## src/rtl/aline_readout.sv

```systemverilog
`default_nettype none
// =============================================================================
// aline_readout : reads one stored A-line from sample RAM after each
// acquisition and streams it as a packetised, back-pressurable 14-bit stream.
// Option macro: ALINE_SIGN_CONVERT_EN (offset binary -> two's complement out)
// Revision: 1.0
// =============================================================================
module aline_readout #(
  parameter int NSAMPLES    = 1170,
  parameter int RAM_LATENCY = 2,
  parameter int FIFO_DEPTH  = 4
) (
  input  logic        clk_system,
  input  logic        global_reset_n,
  input  logic        acq_busy,
  output logic [10:0] ram_rd_addr,
  output logic        ram_rd_en,
  input  logic [13:0] ram_rd_data,
  output logic [13:0] out_data,
  output logic        out_valid,
  input  logic        out_ready,
  output logic        out_sop,
  output logic        out_eop,
  output logic        rd_busy,
  output logic        overrun,
  input  logic        clear_overrun,
  output logic [15:0] line_count
);

  localparam int PTR_W = (FIFO_DEPTH > 1) ? $clog2(FIFO_DEPTH) : 1;
  localparam int CNT_W = $clog2(FIFO_DEPTH + RAM_LATENCY + 1);
  localparam logic [10:0]      LAST_IDX = 11'(NSAMPLES - 1);
  localparam logic [PTR_W-1:0] LAST_PTR = PTR_W'(FIFO_DEPTH - 1);
  localparam logic [CNT_W-1:0] DEPTH_C  = CNT_W'(FIFO_DEPTH);

  typedef enum logic [1:0] {
    IDLE  = 2'd0,
    READ  = 2'd1,
    DRAIN = 2'd2
  } state_t;

  state_t state, state_next;

  logic                   sync1, sync2, sync2_q, acq_done;
  logic [10:0]            rd_addr_q;
  logic [10:0]            ret_idx;
  logic [RAM_LATENCY-1:0] rd_pipe;
  logic [CNT_W-1:0]       inflight;
  logic [CNT_W-1:0]       fifo_count, fifo_count_next;
  logic [PTR_W-1:0]       wr_ptr, rd_ptr;
  logic                   issue, push, pop, room;
  logic [13:0]            mem_word [FIFO_DEPTH];
  logic [10:0]            mem_idx  [FIFO_DEPTH];
  logic [13:0]            head_word, conv_word;
  logic [10:0]            head_idx;

  // Two-flop synchronizer followed by a registered falling-edge detect.
  always_ff @(posedge clk_system or negedge global_reset_n) begin
    if (!global_reset_n) begin
      sync1    <= 1'b0;
      sync2    <= 1'b0;
      sync2_q  <= 1'b0;
      acq_done <= 1'b0;
    end else begin
      sync1    <= acq_busy;
      sync2    <= sync1;
      sync2_q  <= sync2;
      acq_done <= sync2_q & ~sync2;
    end
  end

  always_comb begin
    inflight = '0;
    for (int i = 0; i < RAM_LATENCY; i++) begin
      inflight = inflight + CNT_W'(rd_pipe[i]);
    end
  end

  assign push            = rd_pipe[RAM_LATENCY-1];
  assign out_valid       = (fifo_count != '0);
  assign pop             = out_valid & out_ready;
  assign room            = (fifo_count + inflight) < DEPTH_C;
  assign fifo_count_next = fifo_count + CNT_W'(push) - CNT_W'(pop);

  always_comb begin
    state_next = state;
    issue      = 1'b0;
    case (state)
      IDLE: begin
        if (acq_done) state_next = READ;
      end
      READ: begin
        if (room) begin
          issue = 1'b1;
          if (rd_addr_q == LAST_IDX) state_next = DRAIN;
        end
      end
      DRAIN: begin
        // Leave as the final word is handed off so rd_busy drops right after eop.
        if ((inflight == '0) && (fifo_count_next == '0)) state_next = IDLE;
      end
      default: state_next = IDLE;
    endcase
  end

  always_ff @(posedge clk_system or negedge global_reset_n) begin
    if (!global_reset_n) begin
      state     <= IDLE;
      rd_addr_q <= '0;
      ret_idx   <= '0;
      rd_pipe   <= '0;
    end else begin
      state   <= state_next;
      rd_pipe <= (rd_pipe << 1) | RAM_LATENCY'(issue);
      if (state == IDLE) begin
        rd_addr_q <= '0;
      end else if (issue) begin
        rd_addr_q <= (rd_addr_q == LAST_IDX) ? 11'd0 : rd_addr_q + 11'd1;
      end
      if (state == IDLE) begin
        ret_idx <= '0;
      end else if (push) begin
        ret_idx <= (ret_idx == LAST_IDX) ? 11'd0 : ret_idx + 11'd1;
      end
    end
  end

  assign ram_rd_en   = issue;
  assign ram_rd_addr = rd_addr_q;

  always_ff @(posedge clk_system or negedge global_reset_n) begin
    if (!global_reset_n) begin
      wr_ptr     <= '0;
      rd_ptr     <= '0;
      fifo_count <= '0;
    end else begin
      fifo_count <= fifo_count_next;
      if (push) wr_ptr <= (wr_ptr == LAST_PTR) ? '0 : wr_ptr + 1'b1;
      if (pop)  rd_ptr <= (rd_ptr == LAST_PTR) ? '0 : rd_ptr + 1'b1;
    end
  end

  // Storage needs no reset: every output derived from it is gated by out_valid.
  always_ff @(posedge clk_system) begin
    if (push) begin
      mem_word[wr_ptr] <= ram_rd_data;
      mem_idx[wr_ptr]  <= ret_idx;
    end
  end

  assign head_word = mem_word[rd_ptr];
  assign head_idx  = mem_idx[rd_ptr];

`ifdef ALINE_SIGN_CONVERT_EN
  assign conv_word = {~head_word[13], head_word[12:0]};
`else
  assign conv_word = head_word;
`endif

  assign out_data = out_valid ? conv_word : 14'd0;
  assign out_sop  = out_valid & (head_idx == 11'd0);
  assign out_eop  = out_valid & (head_idx == LAST_IDX);
  assign rd_busy  = (state != IDLE);

  always_ff @(posedge clk_system or negedge global_reset_n) begin
    if (!global_reset_n) begin
      overrun    <= 1'b0;
      line_count <= '0;
    end else begin
      if (acq_done && (state != IDLE)) begin
        overrun <= 1'b1;
      end else if (clear_overrun) begin
        overrun <= 1'b0;
      end
      if (pop && out_eop) line_count <= line_count + 16'd1;
    end
  end

endmodule
`default_nettype wire

```

## config.mk

```make
export PLATFORM = asap7
export DESIGN_NAME = aline_readout
export DESIGN_NICKNAME = d
export VERILOG_FILES = /design/src/rtl/aline_readout.sv
export SDC_FILE = /design/constraint.sdc
export NUM_CORES = 1
export LEC_CHECK = 0
export BUFFER_PORTS_ARGS = -buffer_cell BUFx2_ASAP7_75t_R
export CORE_ASPECT_RATIO = 1.25
export CORE_MARGIN = 1
export CORE_UTILIZATION = 60
export CORNER = BC
export CTS_CLUSTER_SIZE = 24
export DETAILED_ROUTE_END_ITERATION = 10
export PLACE_DENSITY = 0.9
export SETUP_SLACK_MARGIN = 30.0
export SYNTH_ARGS = -nofsm -noshare
export SYNTH_HDL_FRONTEND = slang
export SYNTH_SLANG_ARGS = --single-unit
```

## constraint.sdc

```tcl
# times in ps, capacitances in fF
create_clock -name clk_system -period 440 [get_ports clk_system]
set_input_delay 44 -clock clk_system [delete_from_list [all_inputs] [get_ports clk_system]]
set_output_delay 44 -clock clk_system [all_outputs]
set_load 2 [all_outputs]
```

# Yosys cells after proc, flatten, opt, wreduce, memory -nomap -nowiden
# Memory sizes are Yosys's and may differ from the RTL's.
# Cells that the tools add are included.
# classes
add_sub_neg	9
magnitude_cmp	1
eq_ne	11
mux	20
n_bitwise	6
n_reduce_logical	13
# ops
op	n
11-bit two-way mux	6
11-bit == test (second input constant)	3
11-bit by 1-bit adder with 11-bit output (second input constant)	2
16-bit by 1-bit adder with 16-bit output (second input constant)	1
14-bit two-way mux	1
2-bit two-way mux	6
11-bit logical NOT	1
2-bit inequality test (second input constant)	4
2-bit nonzero test	4
2-bit == test (second input constant)	3
3-bit logical NOT	2
1-bit two-way mux	6
2-bit case mux with 3 select lines	1
2-bit by 1-bit adder with 2-bit output (second input constant)	2
1-bit bitwise AND	4
4-bit AND reduction	1
3-bit by 1-bit adder with 3-bit output	1
3-bit by 2-bit adder with 3-bit output	1
1-bit logical AND	3
3-bit < comparator (second input constant)	1
3-bit nonzero test	1
3-bit by 1-bit subtractor with 3-bit output	1
1-bit by 1-bit adder with 2-bit output	1
2-bit by 1-bit == test with 1-bit output (second input constant)	1
other kinds (3)	3
# word_totals
reg_bits	54
ramBits	100
inputBits	19
out_inout_bits	47
mem_count	2
# mem_list
memory	depth	width	read_ports	rd_ports_with_merged_regs	write_ports	line_no	rtl
mem_word	4	14	1	0	1	52	logic [13:0] mem_word [FIFO_DEPTH];
mem_idx	4	11	1	0	1	53	logic [10:0] mem_idx [FIFO_DEPTH];

# Logic depth before layout (Yosys ltp)
# Gate-level depths: netlist (run 1).
# depth
ltp_word	7
mapped_depth	12
depth_no_buf	11

# Worst setup path before layout (run 1)
# No wires, ideal clock.
# synth_path
path_type	register to register
from	reg fifo_count[1]
to	reg state[1]
setup_time_ps	5.7
t_arrival_ps	297.9
setup_slack_ps	136.3
path_stages_with_launch	13
path_buffers	1
cell_sequence	DFFASRHQNx1 -> AND3x1 -> INVx2 -> NAND2x1 -> OR2x2 -> BUFx2 -> OAI21x1 -> AND2x2 -> FAx1 -> XNOR2x2 -> XNOR2x2 -> OR5x1 -> AO32x1
# synth_between
elab_chain_len	7
# synth_rtl
element	line_no	rtl
from (decl)	49	logic [CNT_W-1:0] fifo_count, fifo_count_next;
from (signal assigned)	137	fifo_count <= fifo_count_next;
branches (longest 2 deep; another with 3-bit by 1-bit adder with 3-bit output)	-	
3-bit by 1-bit subtractor with 3-bit output *	83	assign fifo_count_next = fifo_count + CNT_W'(push) - CNT_W'(pop);
named net fifo_count_next[2]	49	
3-bit logical NOT *	100	if ((inflight == '0) && (fifo_count_next == '0)) state_next = IDLE;
1-bit logical AND *	100	
2-bit inequality test (no source line) *	-	
4-bit AND reduction (no source line) *	-	
to (signal assigned)	113	state <= state_next;
to (decl)	42	state_t state, state_next;
# Mark *: on every way through the listed nets, which the timed path passes.
# A chain may end at the register's enable or synchronous reset.

# Final worst setup path (run 1)
# layout_path
from	reg rd_pipe[1]
to	out ram_rd_en
# layout_between
elab_chain_len	5
# layout_rtl
element	line_no	rtl
from (decl)	47	logic [RAM_LATENCY-1:0] rd_pipe;
from (signal assigned)	114	rd_pipe <= (rd_pipe << 1) | RAM_LATENCY'(issue);
1-bit by 1-bit adder with 2-bit output	75	inflight = inflight + CNT_W'(rd_pipe[i]);
3-bit by 2-bit adder with 3-bit output	82	assign room = (fifo_count + inflight) < DEPTH_C;
3-bit < comparator	82	
1-bit two-way mux	93	if (room) begin
1-bit two-way mux	88	case (state)
to (decl)	17	output logic ram_rd_en,
# Every way passes these cells.

==> results.py, run 1 <==
metrics = {
    "status": {
        "status": "finished clean",
    },
    "cts": {
        "clock-sinks": 154,
        "ctsLongestPathBuffers": 2,
        "numCtsBuffers": 17,
        "cts_max_level": 4,
        "cts_tree": "built",
        "clkTransAtPathRegs_ps": 13,
        "cts-root-buf": "BUFx4",
        "insertion_delay_ps": 64,
    },
    "timing": {
        "worst_slew_pin_slew_ps": 180,
        "fin_setup_tns_ps": 0,
        "slew_headroom_pct": 43.8,
        "rsz0062_at_grt": "false",
        "whs_ps": 6.36,
        "final-setup-viol-count": 0,
        "worst_clock_skew_ps": 4.91,
        "timing.fmax_mhz": 2790,
        "hold_viol": 0,
        "fin_crit_ps": 358,
        "layout_setup_ws_ps": 82.0,
        "slew_viol_final": 0,
        "min_period_over_period_pct": 81.4,
    },
    "final_layout": {
        "drive_above_1_share_pct": 33.2,
        "fillers": 812,
        "postLayoutCellArea_um2": 119,
        "nets": 899,
        "n_antenna_cell": 0,
        "area_growth_pct": 14.1,
    },
    "grt": {
        "m2_usage_pct": 20.2,
        "grtUsagem4_pct": 2.79,
        "gr-usage-m3_pct": 22.1,
        "grt_first_pass_wirelength_um": 3020,
        "grt_remaining_overflow": 0,
        "grt-busiest-layer": "M3",
        "grt.total_usage_pct": 9.89,
        "grt_start_max_net_pins": 76,
        "grt_pass1_vias": 6568,
    },
    "critical_path": {
        "cpMaxStageDelayCell": "DFFASRHQNx1",
        "path_class": "reg -> out",
        "worstPathCellList": "MAJx2 -> OR3x1 -> AO21x1 -> INVx1 -> BUFx2",
        "cp.arrival_ps": 314,
        "reg2reg_slack_ps": 112,
        "slowest_delay_ps": 82,
        "cp.required_ps": 396,
        "cp_max_fo": 17,
        "end_kind": "primary output",
        "regToRegStartpoint": "fifo_count[1]",
        "reg2reg_to": "state[1]",
        "setup.worst_path.start_class": "flop",
        "reg2reg_depth": 11,
    },
    "yosys": {
        "ys_seq_area_share_pct": 47.4,
        "synth_top_area_share_pct": 27.9,
        "synth-async-reset-ratio_pct": 35.1,
        "synth_most_common_cell": "DFFHQNx1",
        "netlist_top_cells_count": "100 x DFFHQNx1, 85 x INVx1, 76 x AO21x1",
        "avgSynthCellArea_um2": 0.137,
        "yosys_most_used_dff": "DFFHQNx1",
        "synthCells": 764,
        "syn-cell-area_um2": 105,
        "ys_types": 35,
        "synth_top_area_cell": "DFFHQNx1",
        "synthTopCellsByArea": "DFFHQNx1 28%, DFFASRHQNx1 20%, AO21x1 6.4%, AND2x2 5.4%, NAND2x1 5.4%",
        "yosysWarnings": 1,
        "synth_seq_cells": 154,
    },
    "drt": {
        "wirelength_um": 1820,
        "initialDrtViolationCount": 170,
        "avgViaCountPerCell": 6.85,
        "num_vias": 6847,
        "post_drt_wl_per_cell_um": 1.82,
        "drcViolationCount": 0,
        "ant_nets": 0,
        "dr.pass1.iters": 4,
    },
    "worst_hold_path": {
        "hold_path.class": "in -> reg",
        "hp-start": "clear_overrun",
        "holdPathStages": 4,
        "whs_endpoint": "overrun",
    },
    "pwr": {
        "p_per_area_nw_per_um2": 24200,
        "ir_worst_vdd_mv": 6.65,
        "power_mw": 2.89,
        "leakage_nw": 68.3,
    },
    "place": {
        "hpwl_um": 1220,
        "post-place-ws_ps": 116,
        "dpl_cell_area_um2": 112,
        "port_buffers": 65,
        "gp_congestion": 0.555,
    },
    "floorplanning": {
        "die_height_um": 16.8,
        "row_count": 54,
        "die_area_um2": 232,
        "core_um2": 172,
        "die_x_um": 13.8,
        "boundaryPins": 66,
        "start_util_pct": 61.0,
    },
    "job": {
        "cap_violations": 0,
    },
}
[worst max-delay path by stage]
stage / start / to / slack [ps] / cells after the start
global placement: fifo_count[1] / state[1] / 118 / 11
detailed placement: fifo_count[1] / state[1] / 116 / 11
CTS: rd_pipe[1] / ram_rd_en / 84 / 5
global route: rd_pipe[1] / ram_rd_en / 72 / 5
finish: rd_pipe[1] / ram_rd_en / 82 / 5
floorplan: fifo_count[1] / state[1] / 136 / 12
[final cells by class]
cell class                      count  area, um2  area share, %
Tie cell                           54       2.36           1.98
Sequential cell                   154       49.6           41.6
Tap cell                          108       3.15           2.64
Inverter                           87       3.83           3.21
Clock inverter                      9      0.831          0.696
Clock buffer                       23       5.31           4.45
Timing Repair Buffer               88       6.53           5.47
Multi-Input combinational cell    477       47.7           40.0
[cells by family (layout without fill, tap and decap cells)]
logic type,after synthesis,in the layout,share of synthesized area [%]
other,1,54,0.0418
buffers and inverters,132,207,6.92
AO/OA/AOI/OAI,207,207,20.9
AND/OR/NAND/NOR,249,249,21.5
flip-flops,154,154,47.4
XOR/XNOR,19,19,2.94
adder cells (fa/ha/maj),2,2,0.320
[metal layers]
layer / share of wire [%] / routed length (um)
M2: 34 / 625
M5: 2.5 / 46
M4: 8.9 / 162
M3: 54 / 989
M6: 0 / 0
M7: 0 / 0
[worst max-delay path: cells and delay by family, from the launching register on]
family	cells	cell delay [ps]
fa+ha+maj	1	41
simple gates	1	25
flops	1	82
compound gates	1	32
buf+inv	2	65
[report_power, final]
part	internal (mW)	switching [mW]	total [mW]	leakage, nW
combinational	0.635	0.585	1.22	41.0
clock	0.357	0.222	0.580	5.80
sequential	0.895	0.193	1.09	21.5
[cells in the final DEF, fill, tap and decap left out, types with 4 or more instances in the layout]
cell type,n
DFFASRHQNx1,54
OR3x1,18
AOI21x1,28
INVx1,85
OA21x2,46
OR2x2,7
OR5x1,6
NOR2x1,46
BUFx24,4
OR4x1,11
TIEHIx1,54
INVx6,4
INVx3,5
XNOR2x2,14
BUFx2,85
AO21x1,76
BUFx10,16
OA211x2,36
AOI211x1,6
AND3x1,20
DFFHQNx1,100
NAND2x1,64
AND4x1,9
AND2x2,64
OAI21x1,8
[state kept, by name, indices dropped and copies added, names as in the netlist]
register     cells
rd_pipe          2
wr_ptr           2
acq_done         1
sync2            1
mem_idx         44
rd_ptr           2
state            2
sync2_q          1
line_count      16
mem_word        56
sync1            1
fifo_count       3
ret_idx         11
overrun          1
ram_rd_addr     11
[metrics by stage]
stage	util, %	cells
finish	69.5	1000
global route	69.5	1000
CTS	69.5	999
detailed placement	65.2	949
global placement	65.2	949
floorplan	-	817
[timing repair]
action / CTS / global route
hold buffers: 18 / 1
hold endpoints to repair: 44 / 1
setup buffers: 0 / 0
gates resized for setup: 0 / 0
Note: power is estimated with default switching activity, not from simulation.
==> run 2, diff against run 1 <==
--- a/config.mk
+++ b/config.mk
@@ -8,11 +8,11 @@
 export BUFFER_PORTS_ARGS = -buffer_cell BUFx2_ASAP7_75t_R
 export CORE_ASPECT_RATIO = 1.25
 export CORE_MARGIN = 1
-export CORE_UTILIZATION = 60
+export CORE_UTILIZATION = 54
 export CORNER = BC
 export CTS_CLUSTER_SIZE = 24
 export DETAILED_ROUTE_END_ITERATION = 10
-export PLACE_DENSITY = 0.9
+export PLACE_DENSITY = 0.86
 export SETUP_SLACK_MARGIN = 30.0
 export SYNTH_ARGS = -nofsm -noshare
 export SYNTH_HDL_FRONTEND = slang
==> constraint.sdc (replaced) <==
# times in ps, capacitances in fF
create_clock -name clk_system -period 320 [get_ports clk_system]
set_input_delay 32 -clock clk_system [delete_from_list [all_inputs] [get_ports clk_system]]
set_output_delay 32 -clock clk_system [all_outputs]
set_load 2 [all_outputs]
==> results.py, run 2 (synthesis gave the netlist of run 1 again) <==
metrics = {
    "status": {
        "status": "finished clean",
    },
    "timing": {
        "min_period_over_period_pct": 88.3,
        "timing.fmax_mhz": 3540,
        "rsz0062_at_grt": "false",
        "fin_crit_ps": 282,
        "final-setup-viol-count": 0,
        "hold_viol": 0,
        "slew_viol_final": 0,
        "slew_headroom_pct": 44.0,
        "fin_setup_tns_ps": 0,
        "worst_slew_pin_slew_ps": 179,
        "worst_clock_skew_ps": 3.87,
    },
    "final_layout": {
        "nets": 926,
        "final_common_cell": "BUFx2",
        "max_flop_register": "mem_word",
        "postLayoutCellArea_um2": 122,
        "drive_above_1_share_pct": 35.6,
        "n_antenna_cell": 0,
        "largest_reg_flops": 56,
        "final_cell_mix": "103 x BUFx2, 100 x DFFHQNx1, 84 x INVx1, 75 x AO21x1, 64 x AND2x2",
        "reg_top3": "mem_word (56), mem_idx (44), line_count (16)",
        "area_growth_pct": 16.6,
    },
    "grt": {
        "grt_remaining_overflow": 0,
        "gr-usage-m3_pct": 21.3,
        "grt-busiest-layer": "M3",
        "grt_first_pass_wirelength_um": 3100,
        "grt.total_usage_pct": 9.34,
        "grt_pass1_vias": 6801,
        "grt_start_max_net_pins": 55,
        "m2_usage_pct": 18.8,
        "grtUsagem4_pct": 2.52,
    },
    "job": {
        "cap_violations": 0,
    },
    "drt": {
        "avgViaCountPerCell": 6.78,
        "dr.pass1.iters": 4,
        "initialDrtViolationCount": 164,
        "num_vias": 7001,
        "ant_nets": 0,
        "post_drt_wl_per_cell_um": 1.83,
        "wirelength_um": 1890,
        "drcViolationCount": 0,
    },
    "critical_path": {
        "cp.arrival_ps": 250,
        "cp_max_fo": 40,
        "path_class": "reg -> out",
        "setup.worst_path.start_class": "flop",
        "cp.required_ps": 288,
        "end_kind": "primary output",
    },
    "worst_hold_path": {
        "hold_path.class": "in -> async",
    },
    "floorplanning": {
        "core_um2": 191,
        "row_count": 57,
        "die_area_um2": 254,
        "die_height_um": 17.6,
        "die_x_um": 14.5,
        "start_util_pct": 54.7,
        "boundaryPins": 66,
    },
    "place": {
        "dpl_cell_area_um2": 113,
        "hpwl_um": 1250,
        "port_buffers": 65,
        "gp_congestion": 0.541,
    },
    "pwr": {
        "ir_worst_vdd_mv": 9.16,
        "p_per_area_nw_per_um2": 32700,
        "power_mw": 3.99,
        "leakage_nw": 70.1,
    },
    "cts": {
        "cts_tree": "built",
        "clock-sinks": 154,
        "ctsLongestPathBuffers": 2,
        "cts-root-buf": "BUFx4",
        "numCtsBuffers": 17,
        "insertion_delay_ps": 62,
        "cts_max_level": 4,
        "clkTransAtPathRegs_ps": 13,
    },
}
==> run 2: cell types whose count changed in the layout (fill, tap and decap cells not counted), sizes merged <==
cell	delta
CKINVDC	+1
INV	-1
BUF	+27
==> run 2: final cells by class <==
cell class	count	area, um2
fillers	915	69.1
flip-flops and latches	154	49.6
multi-input cells	477	47.9
repair buffers	115	8.76
clock buffers	23	5.06
inverters	87	3.92
well taps	114	3.32
tie cells	54	2.36
clock inverters	9	1.08
==> run 2: power breakdown <==
part	internal (mW)	total (mW)	switching (mW)	leakage [nW]
logic	0.900	1.74	0.841	43.0
registers	1.23	1.48	0.246	21.5
clock network	0.468	0.774	0.306	5.57
total	2.60	3.99	1.39	70.1
==> run 2: worst paths after layout <==
check	cells after the start	slack (ps)	end	start
setup / recovery	6	38	out_data[10]	rd_ptr[0]
hold / removal	1	6	line_count[6]	global_reset_n
setup reg to reg	11	38	state[1]	fifo_count[0]
hold reg to reg	1	31	sync2	sync1
max in group asynchronous	1	276	ret_idx[2]	global_reset_n
min in group clk_system	4	8	mem_word[1][2]	ram_rd_data[2]
==> run 2: critical path, cell delays in order (launching register included) <==
cell and delay, ps:
DFFASRHQNx1 46, BUFx3 29, BUFx10 29, NAND2x1 17, OA211x2 21, OA21x2 16, BUFx2 15
==> run 2: metal layers <==
metal  wire length (um)  up-vias
M1                    -     2755
M2                  653     3844
M3                 1030      351
M4                  164       51
M5                   44        0
M6                    0        0
M7                    0        -
==> run 2: repair_timing <==
action,CTS,global route
endpoints found under the setup margin,12,13
setup buffers,1,3
pin swaps,0,3
resized for setup,3,10
hold endpoints to repair,60,0
hold buffers,36,0
==> run 2: through the flow <==
step / setup WS [ps] / utilization [%] / std cells / hold WS [ps]
2_1_floorplan: 30.6 / - / 817 / 15.1
3_5_place_dp: 30.2 / 59.0 / 961 / 31.5
3_3_place_gp: 32.2 / 59.0 / 961 / 31.5
6_report: 37.6 / 63.9 / 1033 / 6.36
4_1_cts: 30.2 / 63.6 / 1030 / 3.17
5_1_grt: 29.9 / 63.9 / 1033 / 3.66
